===== src/rtl/atlas_pkg.sv =====
// atlas_pkg: shared sample types, frame size and hold-bank states for the audio capture path
package atlas_pkg;
    localparam int SAMPLE_W = 24;
    localparam int FRAME_N  = 32;

    typedef logic signed [SAMPLE_W-1:0] sample_t;

    typedef enum logic [1:0] {EMPTY, READY, BUSY} hold_state_t;

    // Average of left and right; one extra bit keeps the sum from overflowing
    function automatic logic signed [SAMPLE_W:0] mix_mono(input sample_t l, input sample_t r);
        logic signed [SAMPLE_W:0] sum;
        sum = {l[SAMPLE_W-1], l} + {r[SAMPLE_W-1], r};
        return sum >>> 1;
    endfunction
endpackage


===== src/rtl/frame_ram.sv =====
// frame_ram: two-bank sample store, one write port and one registered read port
module frame_ram #(
    parameter int N     = 32,
    parameter int WIDTH = 16,
    localparam int AW   = $clog2(2 * N)
) (
    input  logic             clk,
    input  logic             reset,
    input  logic             we,
    input  logic [AW-1:0]    wr_addr,
    input  logic [WIDTH-1:0] wr_data,
    input  logic [AW-1:0]    rd_addr,
    output logic [WIDTH-1:0] rd_data
);
    logic [WIDTH-1:0] mem [2*N];

    // write port; address is {bank, index}
    always_ff @(posedge clk) begin
        if (we) mem[wr_addr] <= wr_data;
    end

    // registered read, cleared by reset so the output starts at zero
    always_ff @(posedge clk) begin
        rd_data <= reset ? '0 : mem[rd_addr];
    end
endmodule


===== src/rtl/sample_framer.sv =====
// sample_framer: mixes i2s stereo pairs to mono and hands full frames to a consumer
module sample_framer
    import atlas_pkg::*;
#(
    parameter int N     = FRAME_N,
    parameter int WIDTH = 16,
    localparam int AW   = $clog2(N)
) (
    input  logic             clk,
    input  logic             reset,
    input  logic             lrck,
    input  sample_t          left,
    input  sample_t          right,
    output logic             frame_ready,
    input  logic             frame_start,
    input  logic             frame_done,
    input  logic [AW-1:0]    rd_addr,
    output logic [WIDTH-1:0] rd_data,
    output logic [7:0]       overruns
);
    logic                     lrck_q;
    logic [AW-1:0]            wr_addr_q, wr_addr_d;
    logic                     wr_bank_q, wr_bank_d;
    hold_state_t              state_q, state_d, state_mid;
    logic                     frame_ready_q, frame_ready_d;
    logic [7:0]               overruns_q, overruns_d;
    logic                     capture, fill, swap;
    logic signed [SAMPLE_W:0] mono;
    logic                     unused_mono;

    assign capture     = lrck_q & ~lrck;
    assign fill        = capture && (wr_addr_q == AW'(N - 1));
    assign mono        = mix_mono(left, right);
    assign unused_mono = ^mono;
    assign frame_ready = frame_ready_q;
    assign overruns    = overruns_q;

    // next state: a release is applied before a simultaneous fill is judged
    always_comb begin
        state_mid     = (state_q == BUSY && frame_done) ? EMPTY : state_q;
        swap          = fill && state_mid == EMPTY;
        state_d       = swap ? READY : (state_mid == READY && frame_start) ? BUSY : state_mid;
        wr_addr_d     = !capture ? wr_addr_q : fill ? '0 : wr_addr_q + AW'(1);
        wr_bank_d     = wr_bank_q ^ swap;
        overruns_d    = (fill && !swap && overruns_q != 8'hFF) ? overruns_q + 8'd1 : overruns_q;
        frame_ready_d = state_d == READY;
    end

    // state registers
    always_ff @(posedge clk) begin
        if (reset) begin
            lrck_q        <= 1'b0;
            wr_addr_q     <= '0;
            wr_bank_q     <= 1'b0;
            state_q       <= EMPTY;
            frame_ready_q <= 1'b0;
            overruns_q    <= '0;
        end else begin
            lrck_q        <= lrck;
            wr_addr_q     <= wr_addr_d;
            wr_bank_q     <= wr_bank_d;
            state_q       <= state_d;
            frame_ready_q <= frame_ready_d;
            overruns_q    <= overruns_d;
        end
    end

    frame_ram #(.N(N), .WIDTH(WIDTH)) u_ram (
        .clk     (clk),
        .reset   (reset),
        .we      (capture),
        .wr_addr ({wr_bank_q, wr_addr_q}),
        .wr_data (mono[SAMPLE_W-1 -: WIDTH]),
        .rd_addr ({~wr_bank_q, rd_addr}),
        .rd_data (rd_data)
    );
endmodule

===== config.mk =====
export PLATFORM = ihp-sg13g2
export DESIGN_NAME = sample_framer
export DESIGN_NICKNAME = d
export VERILOG_FILES = /design/src/rtl/atlas_pkg.sv /design/src/rtl/frame_ram.sv /design/src/rtl/sample_framer.sv
export SDC_FILE = /design/constraint.sdc
export NUM_CORES = 1
export LEC_CHECK = 0
export ABC_CLOCK_PERIOD_IN_PS = 3800
export BUFFER_PORTS_ARGS = -buffer_cell sg13g2_buf_2
export CORE_MARGIN = 35
export CORE_UTILIZATION = 35
export DETAILED_ROUTE_END_ITERATION = 10
export GPL_TIMING_DRIVEN = 0
export PLACE_DENSITY_LB_ADDON = 0.25
export REMOVE_ABC_BUFFERS = 1
export SYNTH_ARGS = -nofsm -noshare
export SYNTH_HDL_FRONTEND = slang
export SYNTH_SLANG_ARGS = --single-unit

===== constraint.sdc =====
create_clock -name clk -period 3.8 [get_ports clk]
set_clock_uncertainty 0.1 [all_clocks]
set_input_delay 0.95 -clock clk [delete_from_list [all_inputs] [get_ports clk]]
set_output_delay 0.95 -clock clk [all_outputs]
set_load 0.1 [all_outputs]

**Word level (Yosys, flattened, before mapping)**

Memory sizes are Yosys's and may differ from the RTL's. A register that Yosys moved wholly into a read port is not among the register bits.
Index checks and enable logic that the tools add are counted.

- $add $sub $neg: 3
- Equal/unequal tests: 5
- Mux-type cells: 6
- Bitwise logic cells: 4
- Reduce and logical (&&, ||, !) cells: 8

Operators by type and width:

| cell | number |
|---|---|
| adder 24 x 24 -> 25 bit | 1 |
| adder 8 x 1 -> 8 bit (second input constant) | 1 |
| inequality test 8 bit (second input constant) | 1 |
| logical AND 1 bit | 6 |
| two-way mux 2 bit | 3 |
| adder 5 x 1 -> 5 bit (second input constant) | 1 |
| equality test 5 bit (second input constant) | 1 |
| two-way mux 5 bit | 1 |
| equality test 2 x 1 -> 1 bit (second input constant) | 2 |
| equality test 2 bit (second input constant) | 1 |
| logical NOT 2 bit | 1 |
| two-way mux 1 bit | 2 |
| NOT 1 bit | 2 |
| bitwise AND 1 bit | 1 |
| logical NOT 1 bit | 1 |
| XOR 1 bit | 1 |

- Register bits: 18
- Bits in writable memories: 1024
- Input bits: 58
- Output and inout bits: 25
- Word-level logic and storage cells: 33
- Memories: 1

Memory list:

| name | depth | bits a word | rd ports | clocked after Yosys merged registers in | wr ports | RTL line | source |
|---|---|---|---|---|---|---|---|
| u_ram.mem | 64 | 16 | 1 | 1 | 1 | frame_ram.sv:15 | `logic [WIDTH-1:0] mem [2*N];` |

**Depth between registers and ports, before layout**

Gate-level depths: netlist (run 1).

- Depth after elaboration: 8
- Depth in mapped cells: 15
- Gate-level depth less buffers: 9

**Modules after synthesis**

A second synthesis (run 1) with hierarchy kept.

- Cells, all modules: 3325
- Area total of the unflattened synthesis: 93626.1 um2

By module, submodules not included:

| module | instances | cells each | area an instance (um2) | sequential area each (um2) |
|---|---|---|---|---|
| frame_ram | 1 | 3081 | 90521.9 | 50948.4 |
| sample_framer | 1 | 244 | 3104.2 | 881.8 |

**Least setup slack after synthesis (run 1)**

No wires, ideal clock.

- Path type: input to register
- Start point: input right[9]
- End point: memory u_ram.mem[16][14]
- Library setup time: 0.124 ns
- Arrival: 2.380 ns
- Required time: 3.576 ns
- Path slack: 1.196 ns
- Stages on the path: 15
- Buffers on the path: 6
- Cell sequence: buf_2 -> nand2_2 -> a21o_1 -> a21oi_2 -> a21o_2 -> buf_8 -> nand3_1 -> buf_4 -> a22oi_1 -> buf_4 -> o21ai_1 -> a221oi_1 -> buf_8 -> buf_16 -> o21ai_1

- Cells in the longest elaborated chain, start to end: 1

RTL lines:

| what | RTL line | source |
|---|---|---|
| start: declaration | sample_framer.sv:13 | `input sample_t right,` |
| adder 24 x 24 -> 25 bit | atlas_pkg.sv:13 | `sum = {l[SAMPLE_W-1], l} + {r[SAMPLE_W-1], r};` |
| end: declaration | frame_ram.sv:15 |  |

No other way between the ends.

==> results.yml, run 1 <==
die:
  initial_core_util_pct: 35.43
  coreArea_um2: 255800
  dieArea_um2: 335100
  fp-row-count: 133
  ios: 83
  nWellTaps: 0
  die_w_um: 578.8
  die_y_um: 578.8
critical_path:
  critPathKind: "in2reg"
  worst_r2r_endpoint: "u_ram.mem[25][0]"
  critPathCapture: "u_ram.rd_data[13]"
  arrival_ps: 3860
  end_kind: "flop"
  worstPathMaxFanout: 8
  rr_worst_depth: 9
  crit_start: "rd_addr[0]"
  reg2reg_slack_ps: 1130
  start_kind: "input pin"
  worstReg2RegStart: "wr_addr_q[0]"
  crit_required_ps: 4000
detailed_routing:
  drc: 0
  vias: 36430
  wire_per_inst_um: 37.20
  drt-total-wl_um: 218700
  vias_per_cell: 6.196
  drt_iter0_drc: 2080
  drt_pass1_iterations: 5
  drtAntennaViolNets: 0
outcome:
  outcome: "finished, violations left"
  violations: "fanout limit"
placed_design:
  post-place-cells: 5678
  post-place-ws_ps: -876.8
  place_congestion: 0.4801
  post_dp_cell_area_um2: 98550
  numPortBuffers: 82
  hpwl_um: 170800
timing:
  worstMarginPinSlew_ps: 779.6
  grt_setup_unrepaired: "no"
  holdWs_ps: 178.3
  hold_viol_final: 0
  setup_tns_ps: 0
  setup_viol: 0
  drv_slew: 0
  setup_ws_ps: 137.7
  fmax_ghz: 0.2730
  drv_fanout: 1
  fin_crit_sh_pct: 96.38
  period_needed_ps: 3662
  slew_headroom_pct: 68.91
power:
  powerDensity_nw_per_um2: 259.8
  p_comb_share_pct: 6.5
  seqPwrFrac_pct: 54.8
  p_leak_nw: 9903
  p_total_mw: 27.85
  clockPowerShare_pct: 38.7
  peakVddDrop_mv: 9.693
  p_switching_mw: 4.811
  swShare_pct: 17.28
  p_int_mw: 23.03
job:
  cap_violations: 0
synth:
  ys_ff_latch: 1058
  avgSynthCellArea_um2: 20.57
  syn_area_um2: 90620
  yosysWarnings: 1
  synthCells: 4406
  ys_types: 40
  seq_area_frac_synth_pct: 57.19
layout:
  final_common_cell: "nand2_1"
  area.growth.synth_to_final_pct: 18.30
  mostFrequentLayoutCells: "1,107 x nand2_1, 1,058 x dfrbpq_1, 1,058 x tiehi"
  final_area_um2: 107200
  drive_gt1_share_pct: 5.072
  final_cells: 5879
  nets: 5929
  post-route-util_pct: 41.91
clocking:
  path_clk_slew_ps: 20
  cts_tree: "built"
  cts-root-buf: "buf_16"
  cts.sinks: 1058
  clk_latency_ps: 420
  clockBufferDepth: 4
  cts_buffers: 182
  cts_max_level: 5
global_route:
  grt_pass1_wl_um: 308700
  grt_remaining_overflow: 0
  grt_use_total_pct: 8.198
  grt_max_degree: 17
  grt_pass1_vias: 36980
  antenna_found_initial: 11
worst_hold_path:
  hold_path_class: "reg2reg"
-- area by class of cell --
class / instances / area, µm²
Timing Repair Buffer: 758 / 5692
Multi-Input combinational cell: 2799 / 33380
Inverter: 14 / 78.02
Sequential cell: 1058 / 51830
Fill cell: 15060 / 148600
Clock buffer: 188 / 8528
Antenna cell: 4 / 21.77
Tie cell: 1058 / 7679
-- worst max-delay path, stage by stage --
cell and delay [ps]:
buf_2 60, buf_1 290, buf_1 300, buf_1 280, buf_1 310, buf_1 330
buf_1 340, mux4_1 260, mux4_1 330, mux4_1 300, nor2b_1 100
-- flip-flops by register name (all words and copies together), names as in the netlist --
name,cells
lrck_q,1
overruns,8
wr_addr_q,5
u_ram.rd_data,16
frame_ready,1
u_ram.mem,1024
wr_bank_q,1
state_q,2
-- logic make-up after synthesis --
group	Yosys count	synth area share (%)
simple gates	1335	11.15
compound gates	1087	10.99
flops	1058	57.19
buf+inv	548	5.962
mux	336	14.04
xor+xnor	41	0.6567
other cells	1	0.008009
-- cell usage after synthesis --
library cell  instances  area [µm²]
a21o_1                6       76.20
a21o_2                1       14.52
a21oi_1              22       199.6
a21oi_2               6       87.09
a221oi_1              5       72.58
a22oi_1               7       75.94
and2_1               14       127.0
and3_1                2       25.40
and4_1                1       14.52
and4_2                1       16.33
buf_1               353        2562
buf_16               13       589.7
buf_2               107       970.7
buf_4                26       377.4
buf_8                35       825.6
dfrbpq_1           1058       51830
inv_1                13       70.76
inv_2                 1       7.258
mux2_1                4       72.58
mux4_1              332       12650
nand2_1            1107        8034
nand2_2               1       10.89
nand2b_1             15       136.1
nand2b_2              1       14.52
nand3_1              72       653.2
nand3b_1              2       25.40
nand4_1               9       97.98
nor2_1               55       399.2
nor2_2                6       65.32
nor2b_1              23       208.7
nor2b_2               1       12.70
nor3_1               14       127.0
nor3_2                1       16.33
nor4_2                2       43.55
o21ai_1            1040        9435
or2_1                 7       63.50
or3_1                 1       12.70
tiehi                 1       7.258
xnor2_1              29       420.9
xor2_1               12       174.2
-- worst min path at each step --
stage                                  from           endpoint  slack, ps  depth (start not counted)
final                      u_ram.mem[14][6]   u_ram.mem[14][6]        180                          2
after global routing       u_ram.mem[20][7]   u_ram.mem[20][7]        190                          2
after CTS                  u_ram.mem[8][13]   u_ram.mem[8][13]        180                          2
after global placement     u_ram.mem[62][9]   u_ram.mem[62][9]        170                          2
after floorplan           u_ram.mem[36][15]  u_ram.mem[36][15]        160                          2
after detailed placement    u_ram.mem[2][1]    u_ram.mem[2][1]        180                          2
-- metal layers --
metal	up-vias	global-route usage (%)	routed length, µm
Metal5	-	0	328
Metal4	20	0.1326	7375
Metal3	718	14.44	104700
Metal2	17320	18.54	106200
Metal1	18370	-	-
-- timing repair --
action	in CTS	in global routing
hold buffers	0	0
resized for setup	0	2
setup buffers	6	3
pin swaps	2	1
setup endpoints to repair	44	53
-- power groups by stage --
stage          sequential (mW)  clock [mW]  combinational [mW]
2_1_floorplan             15.4           0               0.838
3_3_place_gp              15.4           0                1.97
3_5_place_dp              15.4           0                1.79
4_1_cts                   15.3        10.8                1.81
5_1_grt                   15.3        11.2                1.97
6_report                  15.3        10.8                1.81
(Power assumes the default switching activity.)
==> run 2, diff against run 1 <==
--- a/config.mk
+++ b/config.mk
@@ -5,6 +5,7 @@
 export SDC_FILE = /design/constraint.sdc
 export NUM_CORES = 1
 export LEC_CHECK = 0
+export ABC_AREA = 1
 export ABC_CLOCK_PERIOD_IN_PS = 3800
 export BUFFER_PORTS_ARGS = -buffer_cell sg13g2_buf_2
 export CORE_MARGIN = 35
@@ -13,6 +14,7 @@
 export GPL_TIMING_DRIVEN = 0
 export PLACE_DENSITY_LB_ADDON = 0.25
 export REMOVE_ABC_BUFFERS = 1
+export SETUP_SLACK_MARGIN = 0.4
 export SYNTH_ARGS = -nofsm -noshare
 export SYNTH_HDL_FRONTEND = slang
 export SYNTH_SLANG_ARGS = --single-unit
==> run 2 against run 1 <==
  * The run still ends with fanout limit unresolved
  * Via count is 30% higher
  * First-iteration DRC count is 37% higher
  * Sequential power hardly changed
  * Clock power hardly changed
  * Register-to-register slack worse by 520 ps
  * Fmax is 9.3% higher
  * Synthesized area is 7.1% higher
  * Cell count is 34% higher
  * Die area is 6.2% higher
  * Core utilization is 0.33 points lower
  * Critical path depth is 1 higher
  * Count of clock-buffer cells in the layout stayed put
  * Largest cell class unchanged
  * Largest power group unchanged
  * Highest routed layer unchanged
==> results.yml, run 2 <==
die:
  dieArea_um2: 356000
  coreArea_um2: 274700
  ios: 83
  die_y_um: 596.7
  nWellTaps: 0
  die_w_um: 596.7
  fp-row-count: 138
  initial_core_util_pct: 35.34
layout:
  area.growth.synth_to_final_pct: 17.66
  nets: 7918
  largest_reg_flops: 1024
  final_common_cell: "a21oi_1"
  regMostFlops: "u_ram.mem"
  final_area_um2: 114200
  mostFrequentLayoutCells: "1,290 x a21oi_1, 1,058 x dfrbpq_1, 1,058 x tiehi"
  post-route-util_pct: 41.59
  final_cells: 7866
  drive_gt1_share_pct: 8.227
timing:
  setup_ws_ps: 450.4
  worstMarginPinSlew_ps: 641.6
  drv_slew: 0
  hold_viol_final: 0
  setup_viol: 0
  setup_tns_ps: 0
  fmax_ghz: 0.2985
  slew_headroom_pct: 74.41
  period_needed_ps: 3350
  holdWs_ps: 184.9
  grt_setup_unrepaired: "yes"
  fin_crit_sh_pct: 88.15
  drv_fanout: 1
synth:
  ys_top_cells_by_count: "1,300 x a21oi_1, 1,058 x dfrbpq_1, 962 x nor2_1, 488 x buf_1, 455 x o21ai_1"
  avgSynthCellArea_um2: 15.42
  yosys.cell_count.top_type: "a21oi_1"
  ys_ff_latch: 1058
  yosys_most_used_dff: "dfrbpq_1"
  yosysWarnings: 1
  syn_area_um2: 97080
  ys_types: 33
  synth_top_cell_area_share_pct: 53.39
  seq_area_frac_synth_pct: 53.39
  synth_largest_area_cell: "dfrbpq_1"
  synthCells: 6295
  yosys-top-cells-area: "dfrbpq_1 53%, a21oi_1 12%, nor2_1 7.2%"
global_route:
  grt_use_total_pct: 9.350
  grt_pass1_wl_um: 375000
  grt_pass1_vias: 46080
  grt_remaining_overflow: 0
  grt_max_degree: 17
  antenna_found_initial: 13
job:
  cap_violations: 0
critical_path:
  start_kind: "input pin"
  end_kind: "flop"
  worstPathMaxFanout: 8
  critPathKind: "in2reg"
  arrival_ps: 3470
  crit_required_ps: 3920
  reg2reg_slack_ps: 610
power:
  clockPowerShare_pct: 38.9
  swShare_pct: 18.39
  p_leak_nw: 10570
  p_switching_mw: 5.145
  p_comb_share_pct: 6.5
  powerDensity_nw_per_um2: 245.0
  p_total_mw: 27.98
  peakVddDrop_mv: 9.974
  seqPwrFrac_pct: 54.6
  p_int_mw: 22.83
placed_design:
  post-place-cells: 7673
  numPortBuffers: 82
  post_dp_cell_area_um2: 105300
  post-place-ws_ps: -1056
  hpwl_um: 201400
  place_congestion: 0.4815
detailed_routing:
  vias: 47280
  drt-total-wl_um: 263700
  vias_per_cell: 6.011
  wire_per_inst_um: 33.52
  drtAntennaViolNets: 0
  drt_pass1_iterations: 5
  drt_iter0_drc: 2841
  drc: 0
clocking:
  cts_max_level: 5
  cts.sinks: 1058
  cts_buffers: 182
  clk_latency_ps: 430
  ctsHoldBuffers: 0
  cts-root-buf: "buf_16"
  clockBufferDepth: 4
  path_clk_slew_ps: 20
  cts_tree: "built"
outcome:
  violations: "fanout limit"
  outcome: "finished, violations left"
worst_hold_path:
  hold_path_class: "reg2reg"
run 2: power groups by stage:
stage	combinational, mW	clock (mW)	sequential (mW)
floorplan	0.833	0	15.4
global placement	1.96	0	15.4
detailed placement	1.80	0	15.4
CTS	1.81	10.9	15.3
global route	2.03	11.3	15.3
finish	1.83	10.9	15.3
run 2: logic make-up after synthesis:
kind of cell	after synthesis	synth area share (%)
compound gates	1846	17.59
buf+inv	1057	9.063
other cells	1	0.007476
mux	2	0.03738
simple gates	2321	19.76
flops	1058	53.39
xor+xnor	10	0.1495
run 2: timing repair:
action | 4_1_cts | 5_1_grt
setup buffers | 0 | 3
pin swaps | 8 | 9
resized for setup | 68 | 40
gates cloned | 0 | 0
setup endpoints to repair | 24 | 132
run 2: final cells by class:
cell class                      count  area (µm²)
Multi-Input combinational cell   4179       36540
Tie cell                         1058        7679
Clock buffer                      188        8528
Timing Repair Buffer              940        7201
Sequential cell                  1058       51830
Inverter                          441        2433
Antenna cell                        2       10.89
Fill cell                       16980      160500
run 2: final timing paths:
path                     from                to  cells past startpoint
max                rd_addr[1]  u_ram.rd_data[1]                     12
min          u_ram.mem[48][1]  u_ram.mem[48][1]                      2
max reg2reg         wr_bank_q  u_ram.mem[51][8]                     14
min reg2reg  u_ram.mem[48][1]  u_ram.mem[48][1]                      2
run 2: per-layer routing:
metal	global-route usage (%)	wire length, µm
Metal2	21.73	129800
Metal3	15.90	122400
Metal4	0.2864	11190
Metal5	0	221
run 2: critical path: stages:
cell and delay, ps:
buf_2 140, buf_1 220, buf_2 240, inv_1 90
buf_2 220, buf_2 250, buf_2 210, nand3_1 70
nand3_1 270, o21ai_1 150, a22oi_1 290, a221oi_1 350
==> run 3, diff against run 2 <==
--- a/config.mk
+++ b/config.mk
@@ -6,12 +6,13 @@
 export NUM_CORES = 1
 export LEC_CHECK = 0
 export ABC_AREA = 1
-export ABC_CLOCK_PERIOD_IN_PS = 3800
+export ABC_CLOCK_PERIOD_IN_PS = 2900
 export BUFFER_PORTS_ARGS = -buffer_cell sg13g2_buf_2
 export CORE_MARGIN = 35
 export CORE_UTILIZATION = 35
 export DETAILED_ROUTE_END_ITERATION = 10
 export GPL_TIMING_DRIVEN = 0
+export MAX_ROUTING_LAYER = Metal4
 export PLACE_DENSITY_LB_ADDON = 0.25
 export REMOVE_ABC_BUFFERS = 1
 export SETUP_SLACK_MARGIN = 0.4
==> constraint.sdc (replaced) <==
create_clock -name clk -period 2.9 [get_ports clk]
set_clock_uncertainty 0.1 [all_clocks]
set_input_delay 0.725 -clock clk [delete_from_list [all_inputs] [get_ports clk]]
set_output_delay 0.725 -clock clk [all_outputs]
set_load 0.1 [all_outputs]
==> run 3 against run 2 <==
  * The run still ends with fanout limit unresolved
  * Critical path depth increased by 24
  * Combinational power increased by 79%
  * Routed wire length increased by 1.4%
  * Count of clock-buffer cells in the layout unchanged
  * Via count increased by 1.1%
  * Die area unchanged
  * Clock power increased by 31%
  * Non-clock buffer count increased by 112
  * Total power increased by 34%
  * Critical path type unchanged
  * Critical endpoint is now u_ram.mem[32][15]
  * Largest cell class unchanged
  * Largest power group unchanged
  * Highest routed layer is now Metal4
==> results.yml, run 3 (synthesis results as in run 2) <==
outcome:
  outcome: "finished, violations left"
  violations: "fanout limit"
power:
  p_leak_nw: 10360
  peakVddDrop_mv: 11.63
  powerDensity_nw_per_um2: 312.2
worst_hold_path:
  hold_path_class: "reg2reg"
detailed_routing:
  vias: 47820
  drt_iter0_drc: 2795
  vias_per_cell: 5.996
  drc: 0
  drt_pass1_iterations: 5
  drtAntennaViolNets: 0
  drt-total-wl_um: 267400
  wire_per_inst_um: 33.53
job:
  cap_violations: 0
layout:
  final_common_cell: "a21oi_1"
  post-route-util_pct: 43.78
  mostFrequentLayoutCells: "1,230 x a21oi_1, 1,058 x dfrbpq_1, 1,058 x tiehi"
  area.growth.synth_to_final_pct: 23.87
  drive_gt1_share_pct: 13.25
  antennaDiodeCount: 0
  seq_area_um2: 51830
  final_cells: 7976
  multi_input_area_um2: 37020
  n_fill_cell: 16590
  nets: 8030
  largest_reg_flops: 1024
  regMostFlops: "u_ram.mem"
die:
  coreArea_um2: 274700
  die_y_um: 596.7
  ios: 83
  die_w_um: 596.7
  initial_core_util_pct: 35.34
  nWellTaps: 0
  fp-row-count: 138
  dieArea_um2: 356000
timing:
  holdWs_ps: 185.5
  worstMarginPinSlew_ps: 512.1
  setup_tns_ps: 0
  fin_crit_sh_pct: 93.17
  setup_viol: 0
  slew_headroom_pct: 79.58
  drv_slew: 0
  period_needed_ps: 2702
  grt_setup_unrepaired: "yes"
  fmax_ghz: 0.3701
  drv_fanout: 1
  hold_viol_final: 0
clocking:
  cts_buffers: 182
  cts-root-buf: "buf_16"
  cts_tree: "built"
  clockBufferDepth: 4
  clk_latency_ps: 430
  ctsHoldBuffers: 0
  cts.sinks: 1058
  cts_max_level: 5
  path_clk_slew_ps: 30
placed_design:
  post-place-cells: 7673
  numPortBuffers: 82
  hpwl_um: 201400
  place_congestion: 0.5922
critical_path:
  crit_top_cell: "nand2_2"
  cp_top_family: "simple AND/OR/NAND/NOR gates"
  critPathKind: "in2reg"
  end_kind: "flop"
  crit_buf_inv: 10
  start_kind: "input pin"
  crit_required_ps: 3110
  arrival_ps: 2920
  slowest_stage: "o21ai_1"
  cpPeakStageDelay_ps: 150
  worstPathMaxFanout: 8
global_route:
  antenna_found_initial: 5
  grt_use_total_pct: 12.97
  grt_max_degree: 17
  grt_pass1_vias: 46890
  grt_pass1_wl_um: 378500
  grt_remaining_overflow: 0
run 3: cell count changes in the layout (fill, tap and decap cells not counted), moves of 20 or more:
cell,delta
a21oi_1,-60
a21oi_2,+60
buf_1,-193
buf_16,+70
buf_2,+90
buf_4,+52
buf_8,+93
nand2_1,-20
nand2_2,+20
run 3: worst min-delay path: stages (launching register included):
cell,delay (ps)
dfrbpq_1,170
nand2_1,40
o21ai_1,40
run 3: worst paths after layout:
path / slack [ps] / endpoint / depth (start not counted) / from
worst max-delay path: 200 / u_ram.mem[32][15] / 36 / right[2]
worst min-delay path: 190 / u_ram.mem[48][1] / 2 / u_ram.mem[48][1]
worst max register to register: 490 / u_ram.mem[37][12] / 14 / wr_bank_q
worst min register to register: 190 / u_ram.mem[48][1] / 2 / u_ram.mem[48][1]
run 3: stage by stage:
step	power, mW	instance area [µm²]	worst slack [ps]
5_1_grt	38.38	120200	93.00
2_1_floorplan	21.30	98380	-2140
3_3_place_gp	22.74	99120	-23240
4_1_cts	37.04	117200	212.1
6_report	37.54	120200	198.0
3_5_place_dp	22.52	105300	-1731
run 3: where the power goes:
group / internal [mW] / switching, mW
Clock: 9.44 / 4.82
Sequential: 20.0 / 0.0443
Combinational: 1.23 / 2.03
run 3: metal layers:
metal,track usage (%),up-vias,wire (µm)
Metal5,-,-,0
Metal4,0.3681,0,11910
Metal3,15.92,1244,123100
Metal2,21.94,22820,132400
Metal1,-,23760,-
run 3: final cells by class:
| cell class | instances | share of cell area (%) |
|---|---|---|
| sequential | 1058 | 43.10 |
| multi-input combinational | 4179 | 30.78 |
| timing repair buffer | 1052 | 10.60 |
| clock buffer | 188 | 7.092 |
| tie | 1058 | 6.386 |
| inverter | 441 | 2.042 |
run 3: what timing repair did:
item                                    in CTS  in global routing
gates resized for setup                    497                374
setup buffers                               66                 49
endpoints found under the setup margin     860                762
pin swaps                                   43                 47
